[config.mk]
export PLATFORM = ihp-sg13g2
export DESIGN_NAME = mem_port_arbiter
export DESIGN_NICKNAME = d
export VERILOG_FILES = /design/src/rtl/arb_pkg.sv /design/src/rtl/arb_param_chk.sv /design/src/rtl/lat_counter.sv /design/src/rtl/mem_port_arbiter.sv
export SDC_FILE = /design/constraint.sdc
export NUM_CORES = 1
export LEC_CHECK = 0
export BUFFER_PORTS_ARGS = -buffer_cell sg13g2_buf_2
export CAP_MARGIN = 20
export CORE_ASPECT_RATIO = 0.9
export CORE_MARGIN = 22
export CORE_UTILIZATION = 45
export CTS_CLUSTER_DIAMETER = 100
export DETAILED_ROUTE_END_ITERATION = 8
export HOLD_SLACK_MARGIN = 0.15
export PLACE_DENSITY = 0.78
export SYNTH_ARGS = -nofsm -noshare
export SYNTH_HDL_FRONTEND = slang
export SYNTH_SLANG_ARGS = --single-unit
[constraint.sdc]
create_clock -name clk -period 0.96 [get_ports clk]
set_input_delay 0.048 -clock clk [delete_from_list [all_inputs] [get_ports clk]]
set_output_delay 0.048 -clock clk [all_outputs]
set_load 0.05 [all_outputs]
[src/rtl/arb_pkg.sv]
// Shared types and default widths for the memory port arbiter and the
// Controller/datapath that talks to it.
package arb_pkg;

  localparam int ADDR_W_DEF = 13;
  localparam int DATA_W_DEF = 16;

  typedef enum logic [1:0] {
    ARB_IDLE = 2'd0,
    ARB_BUSY = 2'd1,
    ARB_DONE = 2'd2
  } arb_state_t;

  typedef enum logic {
    OWN_IF = 1'b0,
    OWN_D  = 1'b1
  } arb_owner_t;

endpackage

[src/rtl/arb_param_chk.sv]
// Elaboration-time parameter checks for mem_port_arbiter.
module arb_param_chk #(
  parameter int MEM_LAT         = 2,
  parameter int MAX_DATA_STREAK = 4
) ();

  if (MEM_LAT < 1) begin : g_lat_bad
    $fatal(1, "mem_port_arbiter: MEM_LAT must be at least 1");
  end

  if (MAX_DATA_STREAK < 1) begin : g_streak_bad
    $fatal(1, "mem_port_arbiter: MAX_DATA_STREAK must be at least 1");
  end

endmodule

[src/rtl/lat_counter.sv]
// Loadable down-counter that times the memory access; zero marks the last
// BUSY cycle.
module lat_counter #(
  parameter int W = 2
) (
  input  logic         clk,
  input  logic         rst,
  input  logic         load,
  input  logic [W-1:0] load_val,
  input  logic         en,
  output logic         zero
);

  logic [W-1:0] cnt_r;

  // Count register: load wins over decrement.
  always_ff @(posedge clk) begin
    if (rst) begin
      cnt_r <= {W{1'b0}};
    end else if (load) begin
      cnt_r <= load_val;
    end else if (en) begin
      cnt_r <= cnt_r - W'(1);
    end else begin
      cnt_r <= cnt_r;
    end
  end

  assign zero = (cnt_r == {W{1'b0}});

endmodule

[src/rtl/mem_port_arbiter.sv]
// Single-port memory arbiter between instruction fetch and the data path.
// Data has priority; a streak counter bounds how long fetch can be starved.
module mem_port_arbiter
  import arb_pkg::*;
#(
  parameter int ADDR_W          = ADDR_W_DEF,
  parameter int DATA_W          = DATA_W_DEF,
  parameter int MEM_LAT         = 2,
  parameter int MAX_DATA_STREAK = 4
) (
  input  logic              clk,
  input  logic              rst,
  input  logic              if_req,
  input  logic [ADDR_W-1:0] if_addr,
  input  logic              d_req,
  input  logic              d_we,
  input  logic [ADDR_W-1:0] d_addr,
  input  logic [DATA_W-1:0] d_wdata,
  output logic              if_gnt,
  output logic              d_gnt,
  output logic              if_done,
  output logic              d_done,
  output logic [DATA_W-1:0] rdata,
  output logic [ADDR_W-1:0] mem_addr,
  output logic [DATA_W-1:0] mem_wdata,
  output logic              MEM_read,
  output logic              MEM_write,
  input  logic [DATA_W-1:0] mem_rdata
);

  localparam int CNT_W  = (MEM_LAT < 1) ? 1 : $clog2(MEM_LAT + 1);
  localparam int STRK_W = (MAX_DATA_STREAK < 1) ? 1 : $clog2(MAX_DATA_STREAK + 1);
  localparam logic [CNT_W-1:0]  LOAD_VAL  = CNT_W'(MEM_LAT - 1);
  localparam logic [STRK_W-1:0] STRK_MAX  = STRK_W'(MAX_DATA_STREAK);

  arb_state_t        state_r, state_nxt_s;
  arb_owner_t        owner_r, owner_nxt_s;
  logic              we_r, we_nxt_s;
  logic [STRK_W-1:0] streak_r, streak_nxt_s;
  logic              grant_s, capture_s, d_win_s;
  logic              cnt_zero_s, cnt_en_s;

  arb_param_chk #(.MEM_LAT(MEM_LAT), .MAX_DATA_STREAK(MAX_DATA_STREAK)) u_chk ();

  assign cnt_en_s = (state_r == ARB_BUSY) && !cnt_zero_s;

  lat_counter #(.W(CNT_W)) u_lat (
    .clk      (clk),
    .rst      (rst),
    .load     (grant_s),
    .load_val (LOAD_VAL),
    .en       (cnt_en_s),
    .zero     (cnt_zero_s)
  );

  // Arbitration, next-state and streak bookkeeping.
  always_comb begin
    state_nxt_s  = state_r;
    owner_nxt_s  = owner_r;
    we_nxt_s     = we_r;
    streak_nxt_s = streak_r;
    grant_s      = 1'b0;
    capture_s    = 1'b0;
    d_win_s      = d_req && !(if_req && (streak_r == STRK_MAX));
    case (state_r)
      ARB_IDLE: begin
        if (d_win_s) begin
          grant_s     = 1'b1;
          state_nxt_s = ARB_BUSY;
          owner_nxt_s = OWN_D;
          we_nxt_s    = d_we;
          if (if_req && (streak_r != STRK_MAX)) begin
            streak_nxt_s = streak_r + STRK_W'(1);
          end else if (if_req) begin
            streak_nxt_s = streak_r;
          end else begin
            streak_nxt_s = {STRK_W{1'b0}};
          end
        end else if (if_req) begin
          grant_s      = 1'b1;
          state_nxt_s  = ARB_BUSY;
          owner_nxt_s  = OWN_IF;
          we_nxt_s     = 1'b0;
          streak_nxt_s = {STRK_W{1'b0}};
        end else begin
          state_nxt_s = ARB_IDLE;
        end
      end
      ARB_BUSY: begin
        if (cnt_zero_s) begin
          state_nxt_s = ARB_DONE;
          capture_s   = !we_r;
        end else begin
          state_nxt_s = ARB_BUSY;
        end
      end
      ARB_DONE: state_nxt_s = ARB_IDLE;
      default:  state_nxt_s = ARB_IDLE;
    endcase
  end

  // State, latches and outputs; outputs decode the next state so they are flops.
  always_ff @(posedge clk) begin
    if (rst) begin
      state_r   <= ARB_IDLE;
      owner_r   <= OWN_IF;
      we_r      <= 1'b0;
      streak_r  <= {STRK_W{1'b0}};
      mem_addr  <= {ADDR_W{1'b0}};
      mem_wdata <= {DATA_W{1'b0}};
      rdata     <= {DATA_W{1'b0}};
      if_gnt    <= 1'b0;
      d_gnt     <= 1'b0;
      if_done   <= 1'b0;
      d_done    <= 1'b0;
      MEM_read  <= 1'b0;
      MEM_write <= 1'b0;
    end else begin
      state_r  <= state_nxt_s;
      owner_r  <= owner_nxt_s;
      we_r     <= we_nxt_s;
      streak_r <= streak_nxt_s;
      if (grant_s) begin
        mem_addr <= (owner_nxt_s == OWN_D) ? d_addr : if_addr;
        if (owner_nxt_s == OWN_D) begin
          mem_wdata <= d_wdata;
        end
      end
      if (capture_s) begin
        rdata <= mem_rdata;
      end
      if_gnt    <= (state_nxt_s != ARB_IDLE) && (owner_nxt_s == OWN_IF);
      d_gnt     <= (state_nxt_s != ARB_IDLE) && (owner_nxt_s == OWN_D);
      if_done   <= (state_nxt_s == ARB_DONE) && (owner_nxt_s == OWN_IF);
      d_done    <= (state_nxt_s == ARB_DONE) && (owner_nxt_s == OWN_D);
      MEM_read  <= (state_nxt_s == ARB_BUSY) && !we_nxt_s;
      MEM_write <= (state_nxt_s == ARB_BUSY) && we_nxt_s;
    end
  end

endmodule
# Word level (Yosys, flattened, before mapping)

Cells that the tools add are included.
W data, S select, Z words.

Register bits after elaboration: 60
Input bits: 63
Output and inout port bits: 51
Logic and storage cells: 68

$add $sub $neg: 2
Equal/unequal tests: 6
Muxes and demuxes: 22
Bitwise logic cells: 1
Reduce and logical (&&, ||, !) cells: 22

Operators with widths:

| kind                  | count |
|---|---|
| $mux W1               | 15 |
| $mux W13              | 1 |
| $mux W3               | 4 |
| $logic_and A1 B1 Y1   | 10 |
| $reduce_bool A2 Y1    | 3 |
| $eq A2 B1 Y1 const B  | 2 |
| $logic_not A1 Y1      | 4 |
| $logic_not A2 Y1      | 2 |
| $pmux W2 S2           | 1 |
| $add A3 B1 Y3 const B | 1 |
| $eq A3 B3 Y1 const B  | 1 |
| $ne A3 B2 Y1 const B  | 1 |
| $ne A3 B3 Y1 const B  | 1 |
| $reduce_and A3 Y1     | 1 |
| $eq A2 B2 Y1 const B  | 1 |
| $mux W2               | 1 |
| $reduce_and A2 Y1     | 1 |
| $reduce_or A2 Y1      | 1 |
| $sub A2 B1 Y2 const B | 1 |
| $not A1 Y1            | 1 |

# Depth between registers and ports, before layout

Gate-level depths: netlist (run 1).

Depth after elaboration: 8
Mapped depth: 7
Mapped depth without buffers: 5

# Hierarchy

A second synthesis (run 1) with hierarchy kept.

Cell total of the unflattened synthesis: 292
Area, all modules: 4938.8 µm²

By module, submodules not included:

| module           | instances | cells an instance | area an instance (µm²) | seq. area each (µm²) |
|---|---|---|---|---|
| mem_port_arbiter | 1         | 278               | 4735.5                 | 2841.4 |
| lat_counter      | 1         | 14                | 203.2                  | 98.0 |

# Least setup slack after synthesis (run 1)

Ideal clock, no wire load.

Path type: register to register
Start point: register state_r[1]
End point: register rdata[10]
Setup time: 0.130 ns
Arrival: 0.879 ns
Required time: 0.830 ns
Slack: -0.050 ns
Stages on the path, launching flop included: 8
Buffers on the path: 2
Period minus slack after synthesis: 1.010 ns
Cells stage by stage: dfrbpq_1 nand2b_2 or2_2 or3_2 buf_4 buf_4 nand2_1 a21oi_2

Longest elaborated chain between the ends: 2

Ends and longest elaborated chain:

| what                     | line                    | text |
|---|---|---|
| start: declaration       | mem_port_arbiter.sv:36  | `arb_state_t state_r, state_nxt_s;` |
| start signal: assignment | mem_port_arbiter.sv:119 | `state_r <= state_nxt_s;` |
| $eq A2 B1 Y1             | mem_port_arbiter.sv:65  | `case (state_r)` |
| $mux W1                  | mem_port_arbiter.sv:65  |  |
| end signal: assignment   | mem_port_arbiter.sv:111 | `rdata <= {DATA_W{1'b0}};` |
| end signal: assignment   | mem_port_arbiter.sv:130 | `rdata <= mem_rdata;` |
| end: declaration         | mem_port_arbiter.sv:23  | `output logic [DATA_W-1:0] rdata,` |

Every way passes these cells.
A chain may end at the register's enable or synchronous reset.

# Final worst setup path (run 1)

Start point: register streak_r[1]
End point: register mem_addr[7]

Longest elaborated chain between the ends: 7
Elaborated cells on any way between the ends: 9
Those cells by class: eq/ne (1); mux (5); reduce/logical (3)

Ends and longest elaborated chain:

| what                     | line                    | text |
|---|---|---|
| start: declaration       | mem_port_arbiter.sv:39  | `logic [STRK_W-1:0] streak_r, streak_nxt_s;` |
| start signal: assignment | mem_port_arbiter.sv:108 | `streak_r <= {STRK_W{1'b0}};` |
| start signal: assignment | mem_port_arbiter.sv:122 | `streak_r <= streak_nxt_s;` |
| $eq A3 B3 Y1 (*)         | mem_port_arbiter.sv:64  | `d_win_s = d_req && !(if_req && (streak_r == STRK_MAX));` |
| $logic_and A1 B1 Y1 (*)  | mem_port_arbiter.sv:64  |  |
| $logic_not A1 Y1 (*)     | mem_port_arbiter.sv:64  |  |
| $logic_and A1 B1 Y1 (*)  | mem_port_arbiter.sv:64  |  |
| $mux W1                  | mem_port_arbiter.sv:67  | `if (d_win_s) begin` |
| $mux W1                  | mem_port_arbiter.sv:65  |  |
| $mux W13                 | mem_port_arbiter.sv:124 | `mem_addr <= (owner_nxt_s == OWN_D) ? d_addr : if_addr;` |
| end signal: assignment   | mem_port_arbiter.sv:109 | `mem_addr <= {ADDR_W{1'b0}};` |
| end signal: assignment   | mem_port_arbiter.sv:124 |  |
| end: declaration         | mem_port_arbiter.sv:24  | `output logic [ADDR_W-1:0] mem_addr,` |

Mark *: on every way between the ends. The rest lies on a longest branch, timed or not.

==> summary.md, run 1 <==
| Metric | Value |
|---|---|
| Result of the run | `complete, but fails checks` |
| Failing checks | `max-fanout violations, negative setup slack` |
| Launching point of the worst reg2reg path | `streak_r[1]` |
| Pins over their fanout limit | `1` |
| Cell depth of the worst min-delay path | `4` |
| Share of the synthesized area in the top cell type | `between 50 and 60%` |
| Gate count of the mapped netlist | `roughly 280` |
| Kind of critical path | `flop to flop` |
| Final HPWL from detailed placement | `roughly 9400 um` |
| Worst-path cell with the longest stage delay | `sg13g2_dfrbpq_1` |
| Routability congestion estimate from global placement | `about 0.54` |
| Proportion of synthesized chip area in sequential cells | `between 50% and 60%` |
| Power Total | `slightly above 7 mW` |
| CP max stage delay | `about 0.19 ns` |
| Summed instance area of the synthesized netlist | `0.00497 mm^2` |
| Most frequent cells after synthesis | `sg13g2_nand2_1 (69), sg13g2_dfrbpq_1 (60), sg13g2_a21oi_1 (30)` |
| Vias per Instance | `approximately 5.4` |
| Fraction of final layout cells sized beyond drive strength 1 | `roughly 46%` |
| Pwr dens | `820 mW/mm^2` |
| Core box area | `around 0.011 mm^2` |
| Crit path buf inv count | `3` |
| Insertion delay to the later sink of the worst-skew pair | `about 0.33 ns` |
| Unrepaired setup endpoints after global routing | `yes` |
| Class of the tightest hold or removal check | `input port to flop` |
| Wire length of the first global-routing pass | `21,700 um` |
| Worst setup slack before clock tree synthesis | `-0.0891 ns` |
| Count of buffers inserted at the top-level ports | `113` |
| Final critical-path share of the clock period | `118%` |
| Worst Path Max Fanout | `6` |
| Worst vdd rail ir drop | `~9.5 mV` |
| Maximum clock insertion buffer count | `2` |
| Number of buffers created by CTS | `17` |
| Pin count of the biggest net entering global routing | `17` |
| Number of setup violations in the final report | `between 50 and 60` |
| Count of final max-slew check failures | `0` |
| Final worst slack | `-0.174 ns` |
| Number of violations of the max-capacitance limit | `0` |
| R2r worst-path depth | `8` |
| Area growth from synthesis to layout | `76.7%` |
| WP data arrival | `approximately 1.3 ns` |
| TritonCTS clock tree | `built` |
| Number of inserted diodes | `0` |
| Fill count | `389` |
| Highest clock rate | `slightly below 900 MHz` |
| Number of H-tree levels | `4` |
| Worst hold endpoint | `mem_wdata[5]` |
| Ports | `between 100 and 150` |
| Data required time at the worst endpoint | `roughly 1.2 ns` |
| ANT nets after route | `0` |
| Global route overflow | `0` |
| Tap cells | `0` |
| Total count of hold-check failures in the final report | `0` |
| Vias in the first global route | `between 3k and 4k` |
| Initial antenna violation count | `0` |
| Reg2Reg Capture Point | `mem_addr[7]` |
| Biggest area consumer among synthesized cells | `sg13g2_dfrbpq_1` |
| Sum of negative setup slack | `-5.86 ns` |
| Number of remaining DRC errors | `0` |
| Initial Util | `roughly 46%` |
| Launching element type of the critical path | `flop` |
| Synth Flop Type | `sg13g2_dfrbpq_1` |
| Chip height | `144 um` |
| Num Clock Sinks | `60` |
| Synth unique cells | `29` |
| Final Net Count | `640` |
| Most repeated cell in the gate-level netlist after synthesis | `sg13g2_nand2_1` |
| Leakage Power | `about 220 nW` |
| Die Width | `155 um` |
| Mapped Avg Cell Area | `between 15 and 20 um^2` |
| Clock Pin Slew Worst Setup and Hold Paths | `~0.030 ns` |
| Top post-synthesis cells by area | `sg13g2_dfrbpq_1 (59%), sg13g2_nand2_1 (10%), sg13g2_a21oi_1 (5.5%)` |
| Max transition margin | `between 90% and 100%` |
| Routed wire length per instance | `around 28 um` |
| Cell-by-cell listing of the critical path | `nand2b_2 > buf_1 > nor2_2 > a21oi_2 > buf_8 > buf_8 > o21ai_1 > o21ai_1` |
| Final min period | `1.13 ns` |
| Starting DRT DRC Count | `213` |
| Skew final | `between 0.003 and 0.004 ns` |
| Delay-heaviest family, CP | `compound AO/OA/AOI/OAI gates` |
| Kind of end point of the critical path | `flop` |
| Root buffer cell | `sg13g2_buf_4` |
| Syn. warnings | `1` |
| First-pass iteration count of the detailed router | `4` |
| #FFs+latches synth | `60` |
| Number of logic stages on the critical path including buffering | `8` |
| Register-to-Register Setup Slack | `-0.17 ns` |
| Gr usage total | `a little under a tenth` |
| Via count of the routed design | `3,133` |
| Post-Route WL | `15,900 um` |
| Least-Margin Pin Slew | `approximately 0.24 ns` |
| Die ar. | `between 0.02 and 0.025 mm^2` |
| Core utilization of the finished layout | `about four fifths` |
| Min-delay src | `d_wdata[5]` |
| Number of placement rows | `26` |
[tightest hold or removal path: stages]
cell and delay, ns:
sg13g2_dlygate4sd3_1 0.36, sg13g2_buf_2 0.08, sg13g2_nand2_2 0.03, sg13g2_a21oi_2 0.04
[final cells by class]
cell class	instances	area [um^2]	area share [%]
Clock buffer	17	392	4.47
Clock inverter	4	21.8	0.248
Inverter	3	16.3	0.186
Multi-Input combinational cell	198	2100	24.0
Sequential cell	60	2940	33.5
Tie cell	60	435	4.96
Timing Repair Buffer	237	2860	32.6
[power by group]
part | total [mW] | switching, mW | internal, mW
clock network | 1.99 | 0.731 | 1.26
logic | 1.49 | 0.801 | 0.687
registers | 3.71 | 0.0761 | 3.63
[registers in the layout (all words and copies together) (netlist names)]
name         flops
MEM_read         1
MEM_write        1
d_done           1
d_gnt            1
if_done          1
if_gnt           1
mem_addr        13
mem_wdata       16
owner_r          1
rdata           16
state_r          2
streak_r         3
u_lat.cnt_r      2
we_r             1
[cells by family (layout without fill, tap and decap cells)]
kind of cell	count (synthesis)	after routing	synth area share, %
AND/OR/NAND/NOR	127	127	21.4
AO/OA/AOI/OAI	71	71	14.3
flip-flops	60	60	59.2
buffers and inverters	20	261	4.97
other	1	60	0.146
[what timing repair did]
| item | in CTS | in global routing |
|---|---|---|
| pin swaps | 37 | 43 |
| resized for setup | 27 | 84 |
| endpoints found under the setup margin | 49 | 57 |
| setup buffers | 7 | 11 |
| hold endpoints to repair | 58 | 0 |
| hold buffers | 62 | 0 |
[routing by layer]
layer / GRT usage, % / vias up / share of wire (%) / wire, um
Metal5: 0 / - / 0 / 0
Metal4: 0.664 / 0 / 9.2 / 1470
Metal3: 11.4 / 176 / 35 / 5500
Metal2: 26.3 / 1453 / 56 / 8960
Metal1: - / 1504 / - / -
[metrics by stage]
| stage | cell area (um^2) | instances | hold slack [ns] |
|---|---|---|---|
| after floorplan | 5440 | 338 | 0.147 |
| after global routing | 8770 | 579 | 0.252 |
| final | 8770 | 579 | 0.265 |
| after global placement | 6650 | 479 | 0.214 |
| after CTS | 8260 | 568 | 0.251 |
| after detailed placement | 6650 | 479 | 0.217 |
[worst max path at each step]
stage                            from          end  slack, ns
after floorplan            state_r[1]    rdata[10]      -0.05
after global placement    streak_r[1]  mem_addr[8]      -0.03
after detailed placement  streak_r[1]  mem_addr[8]      -0.09
after CTS                 streak_r[1]  mem_addr[0]      -0.06
after global routing      streak_r[1]  mem_addr[2]      -0.22
final                     streak_r[1]  mem_addr[7]      -0.17
[cells in the final DEF (no fill, tap or decap), types with 11 or more instances in the layout]
master                netlist  final
sg13g2_buf_2                2    121
sg13g2_dlygate4sd3_1        0     61
sg13g2_tiehi                1     60
sg13g2_dfrbpq_1            60     59
sg13g2_nand2_2             10     51
sg13g2_buf_8                5     34
sg13g2_buf_1                7     31
sg13g2_a21oi_2             11     28
sg13g2_nand2_1             69     28
sg13g2_o21ai_1             27     27
sg13g2_a21oi_1             30     13
sg13g2_nor2b_2              0     11
(Power assumes the default switching activity.)
==> run 2, diff against run 1 <==
--- a/config.mk
+++ b/config.mk
@@ -16,4 +16,5 @@
 export PLACE_DENSITY = 0.78
 export SYNTH_ARGS = -nofsm -noshare
 export SYNTH_HDL_FRONTEND = slang
+export SYNTH_HIERARCHICAL = 1
 export SYNTH_SLANG_ARGS = --single-unit
==> summary.md, run 2 <==
| Metric | Value |
|---|---|
| Final HPWL from detailed placement | `9510 um (was 9380 um)` |
| Initial Util | `45.7% (was 45.8%)` |
| Total non-filler cell area in the finished layout | `0.00872 mm^2 (was 0.00877 mm^2)` |
| Share of the synthesized area in the top cell type | `59.5% (was 59.2%)` |
| Total count of hold-check failures in the final report | `1 (was 0)` |
| Gate count of the mapped netlist | `292 (was 279)` |
| Cell depth of the worst min-delay path | `3 (was 4)` |
| Via count of the routed design | `3,231 (was 3,133)` |
| Gr usage total | `9.14% (was 9.06%)` |
| Proportion of synthesized area in mux cells | `0% (unchanged)` |
| Vias in the first global route | `3,136 (was 3,035)` |
| ANT nets after route | `0 (unchanged)` |
| DR WL Metal4 | `1040 um (was 1470 um)` |
| Summed instance area of the synthesized netlist | `0.00494 mm^2 (was 0.00497 mm^2)` |
| #FFs+latches synth | `60 (unchanged)` |
| Unrepaired setup endpoints after global routing | `yes (unchanged)` |
| Mapped Avg Cell Area | `16.9 um^2 (was 17.8 um^2)` |
| Final Net Count | `650 (was 640)` |
| Seq pwr share | `51.0% (was 51.6%)` |
| Initial antenna violation count | `0 (unchanged)` |
| Fraction of synthesized cell area in xor and xnor cells | `0.294% (was 0%)` |
| Maximum clock insertion buffer count | `2 (unchanged)` |
| Most frequent standard cell in the layout excluding fill and tap cells | `sg13g2_buf_2 (unchanged)` |
| Metal2 routed wirelength after detailed routing | `8690 um (was 8960 um)` |
| Number of violations of the max-capacitance limit | `0 (unchanged)` |
| Pwr dens | `845 mW/mm^2 (was 820 mW/mm^2)` |
| Count of buffers inserted at the top-level ports | `113 (unchanged)` |
| Sum of negative setup slack | `-0.240 ns (was -5.86 ns)` |
| Leakage Power | `225 nW (was 224 nW)` |
| Num Clock Sinks | `60 (unchanged)` |
| TritonCTS clock tree | `built (unchanged)` |
| Starting DRT DRC Count | `270 (was 213)` |
| Tap cells | `0 (unchanged)` |
| Power Total | `7.37 mW (was 7.19 mW)` |
| Min-delay src | `if_addr[3] (was d_wdata[5])` |
| Core utilization of the finished layout | `80.7% (was 80.9%)` |
| Post-synthesis share of cell area spent on and, or, nand and nor gates | `14.7% (was 21.4%)` |
| Worst Hold Margin | `-0.0536 ns (was 0.265 ns)` |
| Number of standard cells in the layout, taps in and fillers out | `600 (was 579)` |
| Final critical-path share of the clock period | `105% (was 118%)` |
| Proportion of synthesized chip area in sequential cells | `59.5% (was 59.2%)` |
| Register-to-Register Setup Slack | `-0.04 ns (was -0.17 ns)` |
| Most repeated cell in the gate-level netlist after synthesis | `sg13g2_dfrbpq_1 (was sg13g2_nand2_1)` |
| Top post-synthesis cells by area | `sg13g2_dfrbpq_1 (60%), sg13g2_a21oi_1 (7.3%), sg13g2_o21ai_1 (6.6%) (was sg13g2_dfrbpq_1 (59%), sg13g2_nand2_1 (10%), sg13g2_a21oi_1 (5.5%))` |
| Die ar. | `0.0221 mm^2 (was 0.0222 mm^2)` |
| Worst hold endpoint | `mem_addr[3] (was mem_wdata[5])` |
| WP data arrival | `1.19 ns (was 1.33 ns)` |
| Insertion delay to the later sink of the worst-skew pair | `0.33 ns (about the same)` |
| Vias per Instance | `5.39 (was 5.41)` |
| Root buffer cell | `sg13g2_buf_4 (unchanged)` |
| Number of inserted diodes | `0 (unchanged)` |
| Synth unique cells | `28 (was 29)` |
| Launching element type of the critical path | `flop (unchanged)` |
| Cell area after placement | `0.00660 mm^2 (was 0.00665 mm^2)` |
| Ports | `114 (unchanged)` |
| Area growth from synthesis to layout | `76.6% (was 76.7%)` |
| Psw | `1.69 mW (was 1.61 mW)` |
| Data required time at the worst endpoint | `1.15 ns (was 1.16 ns)` |
| Number of placement rows | `26 (unchanged)` |
| Least-Margin Pin Slew | `0.216 ns (was 0.241 ns)` |
| Share of total power in combinational logic | `19.6% (was 20.7%)` |
| R2r worst-path depth | `6 (was 8)` |
| Synth Flop Type | `sg13g2_dfrbpq_1 (unchanged)` |
| Skew final | `0.00903 ns (was 0.00377 ns)` |
| Result of the run | `complete, but fails checks (unchanged)` |
| First-pass iteration count of the detailed router | `4 (unchanged)` |
| Routability congestion estimate from global placement | `0.567 (was 0.539)` |
| Syn. warnings | `4 (was 1)` |
| Int Pwr | `5.68 mW (was 5.59 mW)` |
| Clock Pin Slew Worst Setup and Hold Paths | `0.03 ns (about the same)` |
| Number of remaining DRC errors | `0 (unchanged)` |
| Biggest area consumer among synthesized cells | `sg13g2_dfrbpq_1 (unchanged)` |
| Wire length of the first global-routing pass | `22,000 um (was 21,700 um)` |
| Compound-cell area share of the yosys netlist | `18.6% (was 14.3%)` |
| Worst setup slack before clock tree synthesis | `-0.0513 ns (was -0.0891 ns)` |
| Clock share of power | `29.5% (was 27.7%)` |
| Pins over their fanout limit | `1 (unchanged)` |
| Kind of end point of the critical path | `flop (unchanged)` |
| Number of buffers created by CTS | `17 (unchanged)` |
| Fraction of power spent switching nets | `22.9% (was 22.3%)` |
| Chip height | `143 um (was 144 um)` |
| Number of H-tree levels | `4 (unchanged)` |
| Most frequent cells in the layout | `sg13g2_buf_2 (122), sg13g2_tiehi (61), sg13g2_dlygate4sd3_1 (60), sg13g2_dfrbpq_1 (55), sg13g2_buf_1 (43) (was sg13g2_buf_2 (121), sg13g2_dlygate4sd3_1 (61), sg13g2_tiehi (60), sg13g2_dfrbpq_1 (59), sg13g2_nand2_2 (51))` |
| Max transition margin | `91.4% (was 90.4%)` |
| Pin count of the biggest net entering global routing | `17 (unchanged)` |
| Reg2Reg Capture Point | `mem_addr[3] (was mem_addr[7])` |
| Fraction of final layout cells sized beyond drive strength 1 | `36.3% (was 45.9%)` |
| Metal3 routed WL | `5790 um (was 5500 um)` |
| Global route overflow | `0 (unchanged)` |
| Final worst slack | `-0.0432 ns (was -0.174 ns)` |
| Top Registers | `mem_wdata x16, rdata x16, mem_addr x13 (unchanged)` |
| Worst vdd rail ir drop | `44.7 mV (was 9.54 mV)` |
| Class of the tightest hold or removal check | `input port to flop (unchanged)` |
| Count of final max-slew check failures | `0 (unchanged)` |
| Hold buffer count at CTS | `60 (was 62)` |
| Number of setup violations in the final report | `13 (was 57)` |
| Die Width | `154 um (was 155 um)` |
| Worst Path Max Fanout | `7 (was 6)` |
| Largest family of logic cells by synthesized area | `compound AO/OA/AOI/OAI gates (was simple AND/OR/NAND/NOR gates)` |
| Launching point of the worst reg2reg path | `streak_r[1] (unchanged)` |
| Core box area | `0.0108 mm^2 (was 0.0109 mm^2)` |
| Most frequent cells after synthesis | `sg13g2_dfrbpq_1 (60), sg13g2_a21oi_1 (40), sg13g2_nand2_1 (36), sg13g2_o21ai_1 (36), sg13g2_inv_1 (33) (was sg13g2_nand2_1 (69), sg13g2_dfrbpq_1 (60), sg13g2_a21oi_1 (30))` |
| Highest clock rate | `997 MHz (was 882 MHz)` |
| Routed wire length per instance | `25.9 um (was 27.5 um)` |
| Post-Route WL | `15,500 um (was 15,900 um)` |
| Failing checks | `negative hold slack, max-fanout violations, negative setup slack (was max-fanout violations, negative setup slack)` |
| Total instance count after detailed placement | `482 (was 479)` |
| Final min period | `1.00 ns (was 1.13 ns)` |
| Kind of critical path | `flop to flop (unchanged)` |
-- run 2: worst max-delay path: stages (launching register included) --
cell             delay [ns]
sg13g2_dfrbpq_2        0.19
sg13g2_nand2b_2        0.12
sg13g2_buf_1           0.08
sg13g2_o21ai_1         0.13
sg13g2_and2_2          0.17
sg13g2_buf_8           0.09
sg13g2_a221oi_1        0.09
-- run 2: worst max-delay path by stage --
stage / startpoint / to / slack [ns]
global route: state_r[1] / MEM_read / -0.09
finish: streak_r[1] / mem_addr[3] / -0.04
CTS: streak_r[2] / mem_addr[3] / -0.03
floorplan: streak_r[1] / mem_addr[10] / -0.01
detailed placement: streak_r[1] / mem_wdata[10] / -0.05
global placement: u_lat/cnt_r[1] / rdata[9] / 0.004
-- run 2: layout make-up --
cell class,count,area (um^2)
multi-input combinational,178,1850
inverter,34,189
fill,360,2080
timing repair buffer,234,2790
clock buffer,28,472
sequential,60,2950
clock inverter,4,21.8
tie,62,450
-- run 2: logic make-up (layout without fill, tap and decap cells) --
kind of cell / count (synthesis) / count (layout)
flip-flops: 60 / 60
other: 3 / 62
XOR/XNOR: 1 / 1
AND/OR/NAND/NOR: 85 / 85
AO/OA/AOI/OAI: 92 / 92
buffers and inverters: 51 / 300
-- run 2: power by group through the flow --
stage	Sequential, mW	Clock, mW	Combinational (mW)
global placement	3.77	0	1.00
global route	3.77	2.31	1.52
floorplan	4.07	0	0.347
detailed placement	3.77	0	1.02
finish	3.75	2.17	1.44
CTS	3.74	2.18	1.22
-- run 2: repair_timing --
item                                   4_1_cts  5_1_grt
endpoints found under the hold margin       57        1
setup endpoints to repair                   28       54
gates resized for setup                     16       65
pin swaps                                   11       54
setup buffers                               13       15
-- run 2: metal layers --
metal   up-vias  part of all wire [%]  GRT usage (%)
Metal5        -                  0.11              0
Metal4        2                   6.7          0.779
Metal3      142                    37           12.2
Metal2     1504                    56           25.6
Metal1     1583                     -              -
==> run 3, diff against run 2 <==
--- a/config.mk
+++ b/config.mk
@@ -13,7 +13,8 @@
 export CTS_CLUSTER_DIAMETER = 100
 export DETAILED_ROUTE_END_ITERATION = 8
 export HOLD_SLACK_MARGIN = 0.15
-export PLACE_DENSITY = 0.78
+export PLACE_DENSITY = 0.84
+export SETUP_SLACK_MARGIN = 0.05
 export SYNTH_ARGS = -nofsm -noshare
 export SYNTH_HDL_FRONTEND = slang
 export SYNTH_HIERARCHICAL = 1
==> summary.md, run 3 (same netlist as run 2, synthesis figures left out) <==
| Metric | Value |
|---|---|
| Pins over their fanout limit | `1 (unchanged)` |
| Skew final | `0.00531 ns (was 0.00903 ns)` |
| Ports | `114 (unchanged)` |
| Die Width | `154 um (unchanged)` |
| Cell-by-cell listing of the critical path | `nand2b_2 > nor3_2 > nor2_2 > buf_8 > a221oi_1 (was nand2b_2 > buf_1 > o21ai_1 > and2_2 > buf_8 > a221oi_1)` |
| Wire length of the first global-routing pass | `22,200 um (was 22,000 um)` |
| Number of standard cells in the layout, taps in and fillers out | `583 (was 600)` |
| Final Net Count | `644 (was 650)` |
| Initial Util | `45.7% (unchanged)` |
| Pwr dens | `839 mW/mm^2 (was 845 mW/mm^2)` |
| Post-Route WL | `15,100 um (was 15,500 um)` |
| Core utilization of the finished layout | `78.8% (was 80.7%)` |
| Total instance count after detailed placement | `481 (was 482)` |
| Starting DRT DRC Count | `213 (was 270)` |
| Highest clock rate | `991 MHz (was 997 MHz)` |
| Number of inserted diodes | `0 (unchanged)` |
| Num Clock Sinks | `60 (unchanged)` |
| R2r worst-path depth | `5 (was 6)` |
| Worst setup slack before clock tree synthesis | `-0.0213 ns (was -0.0513 ns)` |
| ANT nets after route | `0 (unchanged)` |
| Fill count | `397 (was 360)` |
| Via count of the routed design | `3,157 (was 3,231)` |
| Number of remaining DRC errors | `0 (unchanged)` |
| Worst Path Max Fanout | `8 (was 7)` |
| Routed wire length per instance | `26.0 um (was 25.9 um)` |
| Cell depth of the worst min-delay path | `3 (unchanged)` |
| Metal2 routed wirelength after detailed routing | `8410 um (was 8690 um)` |
| Root buffer cell | `sg13g2_buf_4 (unchanged)` |
| Class of the tightest hold or removal check | `input port to flop (unchanged)` |
| Vias in the first global route | `3,148 (was 3,136)` |
| Number of H-tree levels | `4 (unchanged)` |
| Top Registers | `mem_wdata x16, rdata x16, mem_addr x13 (unchanged)` |
| Gr usage total | `9.29% (was 9.14%)` |
| Pin count of the biggest net entering global routing | `17 (unchanged)` |
| Reg2Reg Capture Point | `mem_addr[7] (was mem_addr[3])` |
| Global route overflow | `0 (unchanged)` |
| CP max stage delay | `0.20 ns (was 0.19 ns)` |
| Number of buffers created by CTS | `17 (unchanged)` |
| Register-to-Register Setup Slack | `-0.05 ns (was -0.04 ns)` |
| Total count of hold-check failures in the final report | `0 (was 1)` |
| Initial antenna violation count | `0 (unchanged)` |
| Kind of end point of the critical path | `flop (unchanged)` |
| Worst vdd rail ir drop | `11.7 mV (was 44.7 mV)` |
| Final min period | `1.01 ns (was 1.00 ns)` |
| Count of final max-slew check failures | `0 (unchanged)` |
| Maximum clock insertion buffer count | `2 (unchanged)` |
| Failing checks | `max-fanout violations, negative setup slack (was negative hold slack, max-fanout violations, negative setup slack)` |
| Vias per Instance | `5.42 (was 5.39)` |
| Final HPWL from detailed placement | `9160 um (was 9510 um)` |
| Launching point of the worst reg2reg path | `streak_r[1] (unchanged)` |
| Number of placement rows | `26 (unchanged)` |
| Routability congestion estimate from global placement | `0.582 (was 0.567)` |
| Core box area | `0.0108 mm^2 (unchanged)` |
| Tap cells | `0 (unchanged)` |
| Leakage Power | `231 nW (was 225 nW)` |
| Die ar. | `0.0221 mm^2 (unchanged)` |
| Max transition margin | `92.2% (was 91.4%)` |
| Kind of critical path | `flop to flop (unchanged)` |
| Worst-path cell with the longest stage delay | `sg13g2_a221oi_1 (was sg13g2_dfrbpq_2)` |
| Metal3 routed WL | `5760 um (was 5790 um)` |
| Least-Margin Pin Slew | `0.197 ns (was 0.216 ns)` |
| Min-delay src | `rst (was if_addr[3])` |
| Insertion delay to the later sink of the worst-skew pair | `0.33 ns (about the same)` |
| Worst Hold Margin | `0.250 ns (was -0.0536 ns)` |
| Final worst slack | `-0.0488 ns (was -0.0432 ns)` |
| Clock Pin Slew Worst Setup and Hold Paths | `0.03 ns (about the same)` |
| Count of buffers inserted at the top-level ports | `113 (unchanged)` |
| Worst hold endpoint | `u_lat/cnt_r[0] (was mem_addr[3])` |
| TritonCTS clock tree | `built (unchanged)` |
| Number of violations of the max-capacitance limit | `0 (unchanged)` |
| Unrepaired setup endpoints after global routing | `yes (unchanged)` |
| Most frequent standard cell in the layout excluding fill and tap cells | `sg13g2_buf_2 (unchanged)` |
| Area growth from synthesis to layout | `72.3% (was 76.6%)` |
| Chip height | `143 um (unchanged)` |
| Number of setup violations in the final report | `5 (was 13)` |
| Data required time at the worst endpoint | `1.12 ns (was 1.15 ns)` |
| Fraction of final layout cells sized beyond drive strength 1 | `35.8% (was 36.3%)` |
| Launching element type of the critical path | `flop (unchanged)` |
| Result of the run | `complete, but fails checks (unchanged)` |
| Final critical-path share of the clock period | `105% (about the same)` |
| DR WL Metal4 | `933 um (was 1040 um)` |
| Most frequent cells in the layout | `sg13g2_buf_2 (128), sg13g2_dlygate4sd3_1 (62), sg13g2_tiehi (61), sg13g2_dfrbpq_1 (55), sg13g2_inv_1 (37) (was sg13g2_buf_2 (122), sg13g2_tiehi (61), sg13g2_dlygate4sd3_1 (60), sg13g2_dfrbpq_1 (55), sg13g2_buf_1 (43))` |
| WP data arrival | `1.17 ns (was 1.19 ns)` |
| First-pass iteration count of the detailed router | `4 (unchanged)` |
[run 3: cell types whose count changed in the layout (fill, tap and decap cells not counted), sizes merged]
cell	before	now
buf	202	183
dlygate4sd3	60	62
[run 3: where the power goes]
group          switching (mW)  internal (mW)
sequential             0.0845           3.67
combinational           0.798          0.597
clock                   0.722           1.26
[run 3: worst max path at each step]
stage	start	end	slack, ns	depth (start not counted)
finish	streak_r[1]	mem_addr[7]	-0.05	5
global route	state_r[1]	mem_wdata[14]	-0.06	5
CTS	streak_r[1]	mem_addr[7]	0.01	5
detailed placement	u_lat/cnt_r[1]	rdata[1]	-0.02	6
global placement	streak_r[2]	mem_wdata[7]	0.01	5
floorplan	streak_r[1]	mem_addr[10]	-0.01	5
[run 3: layout make-up]
| cell class | count | area (um^2) | share of cell area [%] |
|---|---|---|---|
| Sequential cell | 60 | 2950 | 34.7 |
| Multi-Input combinational cell | 178 | 1800 | 21.2 |
| Clock inverter | 4 | 21.8 | 0.256 |
| Tie cell | 62 | 450 | 5.29 |
| Timing Repair Buffer | 228 | 2710 | 31.8 |
| Inverter | 34 | 187 | 2.20 |
| Clock buffer | 17 | 392 | 4.61 |
[run 3: timing repair]
| item | in CTS | in global routing |
|---|---|---|
| endpoints found under the hold margin | 58 | 0 |
| setup endpoints to repair | 48 | 56 |
| gates resized for setup | 42 | 21 |
| hold buffers | 62 | 0 |
| pin swaps | 29 | 44 |
| setup buffers | 11 | 11 |
[run 3: stage by stage]
stage | total power [mW] | setup TNS (ns) | cell area (um^2)
finish | 7.14 | -0.0671 | 8510
floorplan | 4.43 | -0.117 | 5410
global route | 7.36 | -1.01 | 8510
detailed placement | 4.80 | -0.132 | 6610
CTS | 7.00 | 0 | 8310
global placement | 4.78 | 0 | 6610
[run 3: layer usage]
layer / share of wire (%) / GRT usage, %
Metal4: 6.2 / 0.281
Metal2: 56 / 26.0
Metal5: 0.22 / 0
Metal3: 38 / 12.8
[run 3: worst max-delay path, delay by kind of cell (launching register included)]
kind	cells	cell delay, ns
buffers and inverters	1	0.10
AO/OA/AOI/OAI	1	0.20
flip-flops	1	0.18
AND/OR/NAND/NOR	3	0.36
